### src/rtl/rv32i_mem_pkg.sv
// rv32i_mem_pkg
// Shared definitions for the RV32I memory-access stage:
//   - funct3 encodings for loads/stores (F3_B/H/W/BU/HU)
//   - adapter FSM state encoding
//   - legality check, load lane-extract and store lane-merge helpers
package rv32i_mem_pkg;

    localparam logic [2:0] F3_B  = 3'b000;
    localparam logic [2:0] F3_H  = 3'b001;
    localparam logic [2:0] F3_W  = 3'b010;
    localparam logic [2:0] F3_BU = 3'b100;
    localparam logic [2:0] F3_HU = 3'b101;

    typedef enum logic [1:0] {
        IDLE    = 2'd0,
        LD_WAIT = 2'd1,
        RMW     = 2'd2,
        RESP    = 2'd3
    } lsu_state_t;

    // True when the access may touch memory: known funct3 for its
    // direction and natural alignment for halfwords and words.
    function automatic logic access_legal(input logic       write,
                                          input logic [2:0] f3,
                                          input logic [1:0] off);
        logic ok;
        ok = 1'b0;
        case (f3)
            F3_B:  ok = 1'b1;
            F3_H:  ok = (off[0] == 1'b0);
            F3_W:  ok = (off == 2'b00);
            F3_BU: ok = !write;
            F3_HU: ok = !write && (off[0] == 1'b0);
            default: ok = 1'b0;
        endcase
        return ok;
    endfunction

    // Pick the addressed byte/half out of a memory word and extend it.
    function automatic logic [31:0] lane_extract(input logic [31:0] word,
                                                 input logic [2:0]  f3,
                                                 input logic [1:0]  lane);
        logic [7:0]  b;
        logic [15:0] h;
        logic [31:0] res;
        b = word[{lane, 3'b000} +: 8];
        h = lane[1] ? word[31:16] : word[15:0];
        case (f3)
            F3_B:    res = {{24{b[7]}}, b};
            F3_BU:   res = {24'h0, b};
            F3_H:    res = {{16{h[15]}}, h};
            F3_HU:   res = {16'h0, h};
            default: res = word;
        endcase
        return res;
    endfunction

    // Replace the addressed byte/half of a memory word with store data.
    // Word stores return the store data unchanged.
    function automatic logic [31:0] lane_merge(input logic [31:0] word,
                                               input logic [31:0] data,
                                               input logic [2:0]  f3,
                                               input logic [1:0]  lane);
        logic [31:0] m;
        m = word;
        case (f3)
            F3_B: m[{lane, 3'b000} +: 8] = data[7:0];
            F3_H: begin
                if (lane[1]) m[31:16] = data[15:0];
                else         m[15:0]  = data[15:0];
            end
            default: m = data;
        endcase
        return m;
    endfunction

endpackage

### src/rtl/lsu_align.sv
// lsu_align
// Combinational lane logic. MERGE=0 extracts and extends a load lane from
// mem_word; MERGE=1 merges store_data into the addressed lane of mem_word.
// Ports:
//   mem_word    in  32  word read from memory
//   store_data  in  32  store data (low byte/half used for sub-word)
//   f3          in  3   funct3 of the access
//   lane        in  2   byte offset addr[1:0]
//   result      out 32  extended load value or merged store word
module lsu_align
    import rv32i_mem_pkg::*;
#(
    parameter bit MERGE = 1'b0
) (
    input  logic [31:0] mem_word,
    input  logic [31:0] store_data,
    input  logic [2:0]  f3,
    input  logic [1:0]  lane,
    output logic [31:0] result
);

    logic [31:0] extracted;
    logic [31:0] merged;

    assign extracted = lane_extract(mem_word, f3, lane);
    assign merged    = lane_merge(mem_word, store_data, f3, lane);
    assign result    = MERGE ? merged : extracted;

endmodule

### src/rtl/lsu_mem_adapter.sv
// lsu_mem_adapter
// Load/store adapter between the memory-access stage and a word-only data
// memory with 1-cycle read latency. Sub-word stores are done as a
// read-modify-write; illegal/misaligned accesses never reach memory.
// Ports:
//   clk, r                 clock, async active-high reset
//   req_valid/req_write    request present / store(1) or load(0)
//   funct3, addr, wdata    RV32I funct3, byte address, store data
//   stall                  hold pipeline (combinational)
//   resp_valid             one-cycle completion pulse (registered)
//   load_data, misaligned  result and rejection flag with resp_valid
//   mem_address/_read_en/_write_en/_write_data  memory command (comb)
//   mem_read_data          memory word, valid the cycle after a read
module lsu_mem_adapter
    import rv32i_mem_pkg::*;
#(
    parameter int ADDR_W = 10
) (
    input  logic              clk,
    input  logic              r,
    input  logic              req_valid,
    input  logic              req_write,
    input  logic [2:0]        funct3,
    input  logic [31:0]       addr,
    input  logic [31:0]       wdata,
    output logic              stall,
    output logic              resp_valid,
    output logic [31:0]       load_data,
    output logic              misaligned,
    output logic [ADDR_W-1:0] mem_address,
    output logic              mem_read_en,
    output logic              mem_write_en,
    output logic [31:0]       mem_write_data,
    input  logic [31:0]       mem_read_data
);

    lsu_state_t        state;
    logic [2:0]        f3_q;
    logic [1:0]        lane_q;
    logic [ADDR_W-1:0] addr_q;
    logic [31:0]       wdata_q;

    logic              legal;
    logic [31:0]       load_ext;
    logic [31:0]       store_merged;

    // High address bits are intentionally dropped: accesses wrap.
    logic unused_addr_hi;
    assign unused_addr_hi = ^addr[31:ADDR_W+2];

    assign legal = access_legal(req_write, funct3, addr[1:0]);

    lsu_align #(.MERGE(1'b0)) u_load_align (
        .mem_word   (mem_read_data),
        .store_data (32'h0),
        .f3         (f3_q),
        .lane       (lane_q),
        .result     (load_ext)
    );

    lsu_align #(.MERGE(1'b1)) u_store_align (
        .mem_word   (mem_read_data),
        .store_data (wdata_q),
        .f3         (f3_q),
        .lane       (lane_q),
        .result     (store_merged)
    );

    always_ff @(posedge clk or posedge r) begin
        if (r) begin
            state      <= IDLE;
            f3_q       <= 3'b0;
            lane_q     <= 2'b0;
            addr_q     <= '0;
            wdata_q    <= 32'h0;
            resp_valid <= 1'b0;
            load_data  <= 32'h0;
            misaligned <= 1'b0;
        end else begin
            resp_valid <= 1'b0;
            case (state)
                IDLE: begin
                    if (req_valid) begin
                        if (!legal) begin
                            state      <= RESP;
                            resp_valid <= 1'b1;
                            misaligned <= 1'b1;
                            load_data  <= 32'h0;
                        end else begin
                            f3_q       <= funct3;
                            lane_q     <= addr[1:0];
                            addr_q     <= addr[ADDR_W+1:2];
                            wdata_q    <= wdata;
                            misaligned <= 1'b0;
                            load_data  <= 32'h0;
                            if (!req_write) begin
                                state <= LD_WAIT;
                            end else if (funct3 == F3_W) begin
                                state      <= RESP;
                                resp_valid <= 1'b1;
                            end else begin
                                state <= RMW;
                            end
                        end
                    end
                end
                LD_WAIT: begin
                    load_data  <= load_ext;
                    state      <= RESP;
                    resp_valid <= 1'b1;
                end
                RMW: begin
                    state      <= RESP;
                    resp_valid <= 1'b1;
                end
                RESP:    state <= IDLE;
                default: state <= IDLE;
            endcase
        end
    end

    // Memory command decode. Reset forces everything quiet so an RMW write
    // in flight is dropped the moment reset asserts.
    always_comb begin
        stall          = 1'b0;
        mem_read_en    = 1'b0;
        mem_write_en   = 1'b0;
        mem_write_data = 32'h0;
        mem_address    = addr_q;
        case (state)
            IDLE: begin
                if (req_valid) begin
                    stall       = 1'b1;
                    mem_address = addr[ADDR_W+1:2];
                    if (legal) begin
                        if (req_write && funct3 == F3_W) begin
                            mem_write_en   = 1'b1;
                            mem_write_data = wdata;
                        end else begin
                            // loads and the read half of SB/SH
                            mem_read_en = 1'b1;
                        end
                    end
                end
            end
            LD_WAIT: stall = 1'b1;
            RMW: begin
                stall          = 1'b1;
                mem_write_en   = 1'b1;
                mem_write_data = store_merged;
            end
            default: ;
        endcase
        if (r) begin
            stall          = 1'b0;
            mem_read_en    = 1'b0;
            mem_write_en   = 1'b0;
            mem_write_data = 32'h0;
            mem_address    = '0;
        end
    end

endmodule
### config.mk
export PLATFORM = ihp-sg13g2
export DESIGN_NAME = lsu_mem_adapter
export DESIGN_NICKNAME = d
export VERILOG_FILES = /design/src/rtl/rv32i_mem_pkg.sv /design/src/rtl/lsu_align.sv /design/src/rtl/lsu_mem_adapter.sv
export SDC_FILE = /design/constraint.sdc
export NUM_CORES = 1
export LEC_CHECK = 0
export BUFFER_PORTS_ARGS = -buffer_cell sg13g2_buf_2
export CAP_MARGIN = 20
export CORE_UTILIZATION = 45
export CTS_CLUSTER_DIAMETER = 200
export CTS_CLUSTER_SIZE = 4
export DETAILED_ROUTE_END_ITERATION = 12
export PLACE_DENSITY_LB_ADDON = 0.15
export SETUP_SLACK_MARGIN = 0.5
export SYNTH_ARGS = -nofsm -noshare
export SYNTH_HDL_FRONTEND = slang
export SYNTH_HIERARCHICAL = 1
export SYNTH_SLANG_ARGS = --single-unit
### constraint.sdc
create_clock -name clk -period 9.05 [get_ports clk]
set_clock_uncertainty 0.15 [all_clocks]
set_input_delay 1.81 -clock clk [delete_from_list [all_inputs] [get_ports clk]]
set_output_delay 1.81 -clock clk [all_outputs]
set_load 0.01 [all_outputs]
# Word level (Yosys, flattened, before mapping)
# Index checks and enable logic that the tools add are counted.
[op_classes] shifts=3 n_addsub=1 n_reduce_logical=12 n_mux=41 eq_ne=11 bitwise_logic=1
[ops] operator="$pmux 32 s2" n=3
[ops] operator="$mux 32" n=5
[ops] operator="$pmux 32 s4" n=1
[ops] operator="$mux 16" n=3
[ops] operator="$bwmux 32" n=1
[ops] operator="$shift 8x7->32 const A" n=1
[ops] operator="$shiftx 32x6->8" n=1
[ops] operator="$shiftx 8x7->32" n=1
[ops] operator="$mux 10" n=3
[ops] operator="$mux 1" n=17
[ops] operator="$eq 3x3->1 const B" n=4
[ops] operator="$neg 5->7" n=1
[ops] operator="$eq 3x1->1 const B" n=2
[ops] operator="$logic_not 3->1" n=2
[ops] operator="$mux 2" n=3
[ops] operator="$pmux 1 s2" n=3
[ops] operator="$pmux 2 s3" n=1
[ops] operator="$pmux 1 s5" n=1
[ops] operator="$eq 2x2->1 const B" n=2
[ops] operator="$logic_not 2->1" n=2
[ops] operator="$reduce_and 2->1" n=2
[ops] operator="$eq 3x2->1 const B" n=1
[ops] operator="$reduce_and 3->1" n=1
[ops] operator="$eq 2x1->1 const B" n=1
[ops] operator="6 further kinds" n=7
[word_totals] out_inout_bits=79 reg_bits=83

# Depth between registers and ports, before layout
# Gate-level depths: netlist (run 1).
[depth] depth_word=7 ltp_mapped=9 depth_no_buf=6

# Hierarchy
# Netlist (run 1), hierarchy kept.
[modules_own_cells] mod="lsu_mem_adapter" cells_each=342 instances=1 seq_area_each_um2=4066.1 area_per_inst_um2=7053.2
[modules_own_cells] mod="lsu_align (u_store_align)" cells_each=126 instances=1 seq_area_each_um2=0.0 area_per_inst_um2=1545.6
[modules_own_cells] mod="lsu_align (u_load_align)" cells_each=123 instances=1 seq_area_each_um2=0.0 area_per_inst_um2=1198.7

# Worst setup path after synthesis (run 1)
# No wires, ideal clock.
[synth_path] path_kind="input to output" startpoint="in r" endpoint="out mem_write_data[10]" t_required_ns=7.090 setup_slack_ns=3.377 stages=5 path_buffers=2 arrival_time_ns=3.713 cell_sequence="inv_1 -> and4_1 -> buf_8 -> buf_16 -> a21o_1"
[synth_between] elab_chain_cells=1
[synth_rtl] element="start, declared" line="lsu_mem_adapter.sv:20" rtl="input logic r,"
[synth_rtl] element="$mux 32" line="lsu_mem_adapter.sv:154" rtl="if (r) begin"
[synth_rtl] element="end, declared" line="lsu_mem_adapter.sv:33" rtl="output logic [31:0] mem_write_data,"
# No other way between the ends.

# Worst setup path after layout (run 1)
[layout_path] startpoint="in funct3[0]" endpoint="out mem_write_data[12]"
[layout_between] elab_chain_cells=7 elab_cells_between_ends=12 classes_between="eq/ne (4); mux (6); reduce/logical (2)"
[layout_rtl] element="start, declared" line="lsu_mem_adapter.sv:23" rtl="input logic [2:0] funct3,"
[layout_rtl] element="branches (longest 3 deep; another with $pmux 1 s5)"
[layout_rtl] element="$mux 32 *" line="lsu_mem_adapter.sv:135" rtl="if (legal) begin"
[layout_rtl] element="$mux 32 *" line="lsu_mem_adapter.sv:132" rtl="if (req_valid) begin"
[layout_rtl] element="$pmux 32 s2 *" line="lsu_mem_adapter.sv:130" rtl="case (state)"
[layout_rtl] element="$mux 32 *" line="lsu_mem_adapter.sv:154"
# Every way passes the cells marked *.

==> reports/qor.txt, run 1 <==
Status = finished, violations left
Violated checks = max-fanout violations
First-pass GRT wire length = 36800 um
Crit Path Class = input pin to output pin
CTS-repair resized insts = 0
Share of post-route cells with drive strength above 1 = 24.2%
Initial drt markers = 265
Setup_tns = 0 ps
Critical path buffer and inverter count = 5
R2R setup slack = 6990 ps
Drt first pass iters = 4
Number of well taps = 0
Comb power frac = 37.6%
Initial core utilization = 46.4%
Remaining DRCs = 0
Min-delay worst type = flop to flop
Most numerous cell on the critical path = buf_1
Fin crit period = 5250 ps
Die height = 183 um
Largest net degree at the start of global routing = 17
Setup Fix Bufs, Post-CTS = 0
Total track usage = 9.79%
Gr ovfl total = 0
GPL Wtd Cong = 0.571
Drt total wl = 24400 um
Crit path arrival time = 3290 ps
Clock root cell = buf_8
Synthesized area per cell = 16.6 um2
Worst-margin pin slew = 555 ps
Critical Path RT = 7090 ps
Slew headroom = 77.9%
P_int = 1.36 mW
Routed via count = 4955
Cts hold-fix bufs = 0
Reg power frac = 42.3%
Port bufs = 161
Clock Sinks = 83
# diodes = 0
Top-level port count = 182
Vias in the first global route = 5182
Syn-to-layout area delta = 21.4%
Pwr Total = 1.94 mW
Syn Nets = 693
Highest Clock Rate = 191 MHz
Sw Ratio = 29.9%
Pins over their fanout limit = 1
Die X = 183 um
Post-Syn Area = 0.00979 mm2
Max cap viols = 0
Core Area = 0.0211 mm2
Worst setup SP type = input pin
Initial antenna violation count = 0
Worst VDD drop = 2.56 mV
Fin. Hold Viols = 0
Slowest library cell on the worst path = and4_1
Worst-path clk slew = 30 ps
Delay of the slowest cell on the worst path = 260 ps
Clock group share of total power = 20.1%
Fillers = 1176
Critical path's top delay family = buffers and inverters
RSZ-0062 raised after global routing = false
CTS Buf Count = 17
ANT nets after route = 0
Final Max Slew Viols = 0
Critical Path Fanout Max = 8
Leak pwr = 654 nW
Most frequent cells in the layout = buf_2 (161), mux2_1 (89), dfrbpq_1 (83)
Final period utilization = 58.0%
Vias per cell = 6.20
Die area = 0.0333 mm2
Row cnt = 38
CTS tree = built
Final setup viols = 0
Clock latency on the worst-skew pair = 290 ps
CTS H-tree lvls = 4
Dpl hpwl = 19900 um
Pwr Density = 163 mW/mm2
Cells after synthesis = 590
Final #Nets = 891
YS warnings = 5
Critical path cell sequence = buf_2, a221oi_1, or2_1, and4_1, buf_1, buf_1, buf_1, a21o_1, buf_2
Most common cell after layout, fill and taps aside = buf_2
Clock Path Buffers = 2
Net Sw Power = 0.581 mW
Drt wl/cell = 30.5 um
Crit end category = output pin
[metrics by stage]
| step | instances | area (um2) | hold slack (ps) | setup slack (ps) | utilization [%] |
|---|---|---|---|---|---|
| 3_5_place_dp | 769 | 11100 | 140 | 3800 | 52.5 |
| 6_report | 799 | 11900 | 153 | 3810 | 56.4 |
| 5_1_grt | 799 | 11900 | 164 | 3660 | 56.4 |
| 2_1_floorplan | 590 | 9790 | 138 | 3380 | - |
| 4_1_cts | 799 | 11900 | 148 | 3790 | 56.4 |
| 3_3_place_gp | 769 | 11100 | 125 | 3840 | 52.5 |
[power groups by stage]
| stage | clock network (mW) | logic [mW] | registers, mW |
|---|---|---|---|
| finish | 0.390 | 0.730 | 0.823 |
| global route | 0.411 | 0.804 | 0.840 |
| CTS | 0.396 | 0.729 | 0.825 |
| detailed placement | 0 | 0.725 | 0.827 |
| global placement | 0 | 0.710 | 0.825 |
| floorplan | 0 | 0.525 | 0.813 |
[metal layers]
layer	up-vias	track usage (%)	wire, um	part of all wire, %
Metal5	-	0	0	0
Metal3	134	16.3	11500	47
Metal4	0	0.121	723	3.0
Metal2	2284	23.4	12200	50
Metal1	2537	-	-	-
[registers in the layout, summed over array words and instances (netlist names)]
name,count
addr_q,10
state,2
misaligned,1
lane_q,2
f3_q,3
resp_valid,1
load_data,32
wdata_q,32
[worst reg2reg max path, stage by stage, from the launching register on]
cell      delay [ps]
dfrbpq_1         220
nor2_2           140
nand2_1          210
nor2_2           240
buf_1            210
buf_1            280
buf_1            280
mux2_1           220
[final timing paths]
check	from	end	cells past startpoint
max in group asynchronous	r	wdata_q[16]$_DFFE_PP0P_	6
setup / recovery	funct3[0]	mem_write_data[12]	9
min in group asynchronous	r	resp_valid$_DFF_PP0_	2
hold reg to reg	misaligned$_DFFE_PP0P_	misaligned$_DFFE_PP0P_	2
setup reg to reg	state[0]$_DFFE_PP0P_	wdata_q[29]$_DFFE_PP0P_	7
hold / removal	misaligned$_DFFE_PP0P_	misaligned$_DFFE_PP0P_	2
[layout make-up]
| cell class | count | area, um2 | share of cell area, % |
|---|---|---|---|
| inverter | 37 | 201 | 1.69 |
| clock inverter | 13 | 70.8 | 0.595 |
| sequential | 83 | 4070 | 34.2 |
| multi-input combinational | 428 | 4910 | 41.3 |
| timing repair buffer | 221 | 1900 | 15.9 |
| clock buffer | 17 | 749 | 6.30 |
Note: power is estimated with default switching activity, not from simulation.
==> run 2, diff against run 1 <==
- clock period: 9.05 -> 4.2 ns (I/O delays scaled with it)
==> reports/qor.txt, run 2 (synthesis gave the netlist of run 1 again) <==
Final #Nets = 895 (+0.45%)
Drt total wl = 24700 um (+1.2%)
Row cnt = 38 (unchanged)
Crit path arrival time = 2090 ps (-1200 ps)
CTS tree = built
Largest net degree at the start of global routing = 17 (unchanged)
Vias in the first global route = 5193 (+0.21%)
Drt first pass iters = 4 (unchanged)
Routed via count = 5038 (+1.7%)
Max cap viols = 0 (unchanged)
ANT nets after route = 0 (unchanged)
Final setup viols = 0 (unchanged)
First-pass GRT wire length = 37300 um (+1.3%)
Worst-margin pin slew = 557 ps (+2.18 ps)
Drt wl/cell = 30.7 um (+0.65%)
Fin crit period = 3080 ps
Critical path cell sequence = buf_2, a221oi_1, or2_1, and4_1, buf_1, buf_1, a21o_1, buf_2
R2R depth = 7 (unchanged)
Crit end category = output pin
# diodes = 0 (unchanged)
Worst-path clk slew = 30 ps (about the same)
Worst setup SP type = input pin
Initial drt markers = 329 (+24%)
Hold path depth = 2 (unchanged)
Sw Ratio = 30.2% (+0.25 points)
Vias per cell = 6.27 (+1.2%)
Delay of the slowest cell on the worst path = 210 ps (-50 ps)
GPL Wtd Cong = 0.574 (+0.58%)
Fillers = 1193 (+1.4%)
Initial core utilization = 46.4% (unchanged)
Status = finished, violations left
CTS-repair resized insts = 0 (unchanged)
Die area = 0.0333 mm2 (unchanged)
Worst VDD drop = 5.82 mV (+130%)
Cts hold-fix bufs = 0 (unchanged)
Die height = 183 um (unchanged)
Setup_tns = 0 ps (unchanged)
Highest Clock Rate = 324 MHz
Top-level port count = 182 (unchanged)
Final period utilization = 73.4%
Final Max Slew Viols = 0 (unchanged)
Dpl ws = 1090 ps (-2700 ps)
Largest registers = load_data (32), wdata_q (32), addr_q (10)
Final setup margin = 1120 ps (-2690 ps)
Gr ovfl total = 0 (unchanged)
Leak pwr = 647 nW (-1.0%)
Slowest library cell on the worst path = buf_1
Remaining DRCs = 0 (unchanged)
Clock group share of total power = 20.1% (about the same)
Port bufs = 161 (unchanged)
Critical Path Fanout Max = 8 (unchanged)
P_int = 2.93 mW (+120%)
Clock latency on the worst-skew pair = 290 ps (about the same)
Pins over their fanout limit = 1 (unchanged)
Initial antenna violation count = 0 (unchanged)
Critical path buffer and inverter count = 4 (-1)
Critical path's top delay family = buffers and inverters
Instance count on the critical path = 8 (-1)
Dpl hpwl = 20000 um (+0.46%)
Core Area = 0.0211 mm2 (unchanged)
CTS Buf Count = 17 (unchanged)
Comb power frac = 37.6% (about the same)
Die X = 183 um (unchanged)
Reg power frac = 42.3% (about the same)
Total track usage = 9.95% (+0.16 points)
CTS H-tree lvls = 4 (unchanged)
Crit Path Class = input pin to output pin
Net Sw Power = 1.27 mW (+120%)
Share of post-route cells with drive strength above 1 = 24.2% (about the same)
Syn-to-layout area delta = 21.7%
Violated checks = max-fanout violations
Setup Fix Bufs, Post-CTS = 0 (unchanged)
Clock Sinks = 83 (unchanged)
Min-delay worst type = flop to flop
Critical Path RT = 3210 ps (-3880 ps)
Fin. Hold Viols = 0 (unchanged)
Slew headroom = 77.8% (-0.087 points)
Pwr Density = 353 mW/mm2 (+120%)
Most frequent cells in the layout = buf_2 (161), mux2_1 (89), dfrbpq_1 (83)
RSZ-0062 raised after global routing = false
Number of well taps = 0 (unchanged)
Clock Path Buffers = 2 (unchanged)
Clock root cell = buf_8
Most common cell after layout, fill and taps aside = buf_2
-- run 2: cell types whose count changed in the layout (fill, tap and decap cells not counted) --
| cell | before | now |
|---|---|---|
| buf_1 | 60 | 64 |
| inv_1 | 50 | 49 |
| inv_2 | 0 | 1 |
-- run 2: worst min-delay path, delay by kind of cell (launching register included) --
kind / cells / cell delay [ps]
compound gates: 1 / 40
simple gates: 1 / 40
flops: 1 / 180
-- run 2: final timing paths --
kind	start	to	slack [ps]
max	funct3[0]	mem_write_data[19]	1120
min	misaligned$_DFFE_PP0P_	misaligned$_DFFE_PP0P_	150
max reg2reg	state[0]$_DFFE_PP0P_	wdata_q[21]$_DFFE_PP0P_	2330
min reg2reg	misaligned$_DFFE_PP0P_	misaligned$_DFFE_PP0P_	150
max in group asynchronous	r	wdata_q[12]$_DFFE_PP0P_	2280
min in group asynchronous	r	resp_valid$_DFF_PP0_	720
-- run 2: layer usage --
layer / routed length (um) / global-route usage, %
Metal2: 12200 / 24.3
Metal3: 11700 / 16.2
Metal4: 850 / 0.202
Metal5: 0 / 0
-- run 2: layout make-up --
class / instances / area, um2 / share of cell area [%]
Clock buffer: 17 / 749 / 6.29
Clock inverter: 13 / 70.8 / 0.594
Inverter: 37 / 203 / 1.70
Multi-Input combinational cell: 428 / 4910 / 41.2
Sequential cell: 83 / 4070 / 34.1
Timing Repair Buffer: 225 / 1930 / 16.1
-- run 2: metrics by stage --
step                      instances  instance area, um2  hold slack (ps)  total power, mW  util, %
after global routing            803               11900              169             4.44     56.5
final                           803               11900              147             4.20     56.5
after global placement          773               11100              125             3.31     52.6
after detailed placement        773               11100              141             3.35     52.6
after CTS                       803               11900              145             4.22     56.5
after floorplan                 590                9790              138             2.88        -
-- run 2: power by group through the flow --
stage,logic (mW),registers (mW),clock network [mW]
final,1.58,1.78,0.844
after global routing,1.74,1.81,0.888
after CTS,1.58,1.78,0.853
after detailed placement,1.57,1.79,0
after global placement,1.54,1.78,0
after floorplan,1.13,1.75,0
==> run 3, diff against run 2 <==
- clock period: 4.2 -> 2.68 ns (I/O delays scaled with it)
==> reports/qor.txt, run 3 (synthesis gave the netlist of run 1 again) <==
CTS Buf Count = 17 (unchanged)
Final period utilization = 94.5%
Setup_tns = 0 ps (unchanged)
Min-delay worst type = flop to flop
Port bufs = 161 (unchanged)
Crit Path Class = input pin to flop
Status = finished, violations left
Worst VDD drop = 5.80 mV (-0.41%)
Remaining DRCs = 0 (unchanged)
Final Max Slew Viols = 0 (unchanged)
Worst hold slack = 165 ps (+18.4 ps)
Drt total wl = 26000 um (+5.3%)
Vias per cell = 6.17 (-1.7%)
Pwr Density = 535 mW/mm2 (+52%)
Critical Path Fanout Max = 2 (-6)
Clock Sinks = 83 (unchanged)
Row cnt = 38 (unchanged)
Slew headroom = 85.6% (+7.8 points)
Initial antenna violation count = 0 (unchanged)
Share of post-route cells with drive strength above 1 = 28.5% (+4.3 points)
Core Area = 0.0211 mm2 (unchanged)
Largest registers = load_data (32), wdata_q (32), addr_q (10)
Crit end category = flop
ANT nets after route = 0 (unchanged)
Final instance area = 0.0128 mm2 (+7.1%)
Highest Clock Rate = 395 MHz
Critical Path Start = addr[1]
Fin. Hold Viols = 0 (unchanged)
Clock latency on the worst-skew pair = 300 ps (about the same)
Final #Nets = 945 (+5.6%)
Die X = 183 um (unchanged)
Min-delay src = addr_q[6]$_DFFE_PP0P_
Total track usage = 10.1% (+0.18 points)
Worst-margin pin slew = 362 ps (-195 ps)
Die area = 0.0333 mm2 (unchanged)
RSZ-0062 raised after global routing = true
Routed via count = 5260 (+4.4%)
Crit path arrival time = 2560 ps (+470 ps)
Fin crit period = 2530 ps
Most common cell after layout, fill and taps aside = buf_2
Pins over their fanout limit = 1 (unchanged)
Die height = 183 um (unchanged)
Pwr Total = 6.83 mW (+62%)
Worst-path clk slew = 30 ps (about the same)
Most frequent cells in the layout = buf_2 (172), mux2_1 (89), buf_1 (82)
Top-level port count = 182 (unchanged)
Clock Path Buffers = 2 (unchanged)
# diodes = 0 (unchanged)
Critical Path RT = 2700 ps (-510 ps)
Clock root cell = buf_8
Placed inst area = 0.0111 mm2 (+0.26%)
GPL Wtd Cong = 0.579 (+0.85%)
Initial drt markers = 388 (+18%)
Max cap viols = 0 (unchanged)
Dpl hpwl = 20000 um (-0.22%)
Gr ovfl total = 0 (unchanged)
First-pass GRT wire length = 38100 um (+2.2%)
Largest net degree at the start of global routing = 17 (unchanged)
CTS H-tree lvls = 4 (unchanged)
Number of well taps = 0 (unchanged)
Worst setup SP type = input pin
Drt first pass iters = 5 (+1)
Drt wl/cell = 30.5 um (-0.84%)
Final setup viols = 0 (unchanged)
Initial core utilization = 46.4% (unchanged)
Vias in the first global route = 5436 (+4.7%)
CTS tree = built
R2R Path Start = state[0]$_DFFE_PP0P_
Leak pwr = 624 nW (-3.6%)
Syn-to-layout area delta = 30.4%
Violated checks = max-fanout violations
## run 3: cell count changes in the layout (fill, tap and decap cells not counted), moves of 4 or more
cell	before	now
buf_4	0	5
nor3_2	2	9
buf_16	16	20
nor3_1	10	3
buf_8	1	13
buf_1	64	82
buf_2	161	172
## run 3: critical path, cell delays in order
cell,delay [ps]
buf_16,60
nor4_2,170
or2_1,140
buf_1,80
buf_1,70
buf_1,60
buf_1,70
buf_1,80
buf_2,80
buf_2,70
buf_1,60
buf_1,70
buf_2,80
buf_1,60
buf_2,70
buf_2,70
buf_2,70
buf_1,70
buf_1,70
buf_2,80
buf_2,80
buf_1,70
buf_1,70
buf_2,70
buf_2,70
o21ai_1,70
## run 3: area by class of cell
class | count | area (um2)
clock buffer | 17 | 749
sequential | 83 | 4070
fill | 1105 | 8330
timing repair buffer | 275 | 2690
inverter | 37 | 207
multi-input combinational | 428 | 4980
clock inverter | 13 | 70.8
## run 3: worst paths after layout
check / to / slack, ps / cells past startpoint
max in group asynchronous: wdata_q[19]$_DFFE_PP0P_ / 970 / 6
worst min register to register: addr_q[6]$_DFFE_PP0P_ / 170 / 1
worst min-delay path: addr_q[6]$_DFFE_PP0P_ / 170 / 1
worst max register to register: wdata_q[2]$_DFFE_PP0P_ / 890 / 7
min in group asynchronous: addr_q[0]$_DFFE_PP0P_ / 390 / 2
worst max-delay path: misaligned$_DFFE_PP0P_ / 150 / 26
## run 3: power by group
group / switching [mW] / internal [mW]
clock: 0.413 / 0.908
sequential: 0.289 / 2.50
combinational: 1.36 / 1.36
## run 3: repair_timing
action                                  in CTS  in global routing
pin swaps                                    6                 20
setup buffers                               31                 16
hold buffers                                 0                  0
endpoints found under the setup margin      33                 34
resized for setup                           15                 52
endpoints found under the hold margin        0                  0
## run 3: per-layer routing
| layer | routed length (um) | track usage [%] | vias to the layer above |
|---|---|---|---|
| Metal1 | - | - | 2640 |
| Metal5 | 0 | 0 | - |
| Metal3 | 11800 | 16.7 | 162 |
| Metal2 | 13200 | 24.5 | 2458 |
| Metal4 | 1090 | 0.135 | 0 |
## run 3: per-stage QoR
step | instances | setup WS, ps | utilization (%)
floorplan | 590 | 607 | -
global placement | 776 | 314 | 52.8
detailed placement | 776 | 297 | 52.8
CTS | 837 | 485 | 58.2
global route | 853 | 61.3 | 60.5
finish | 853 | 147 | 60.5
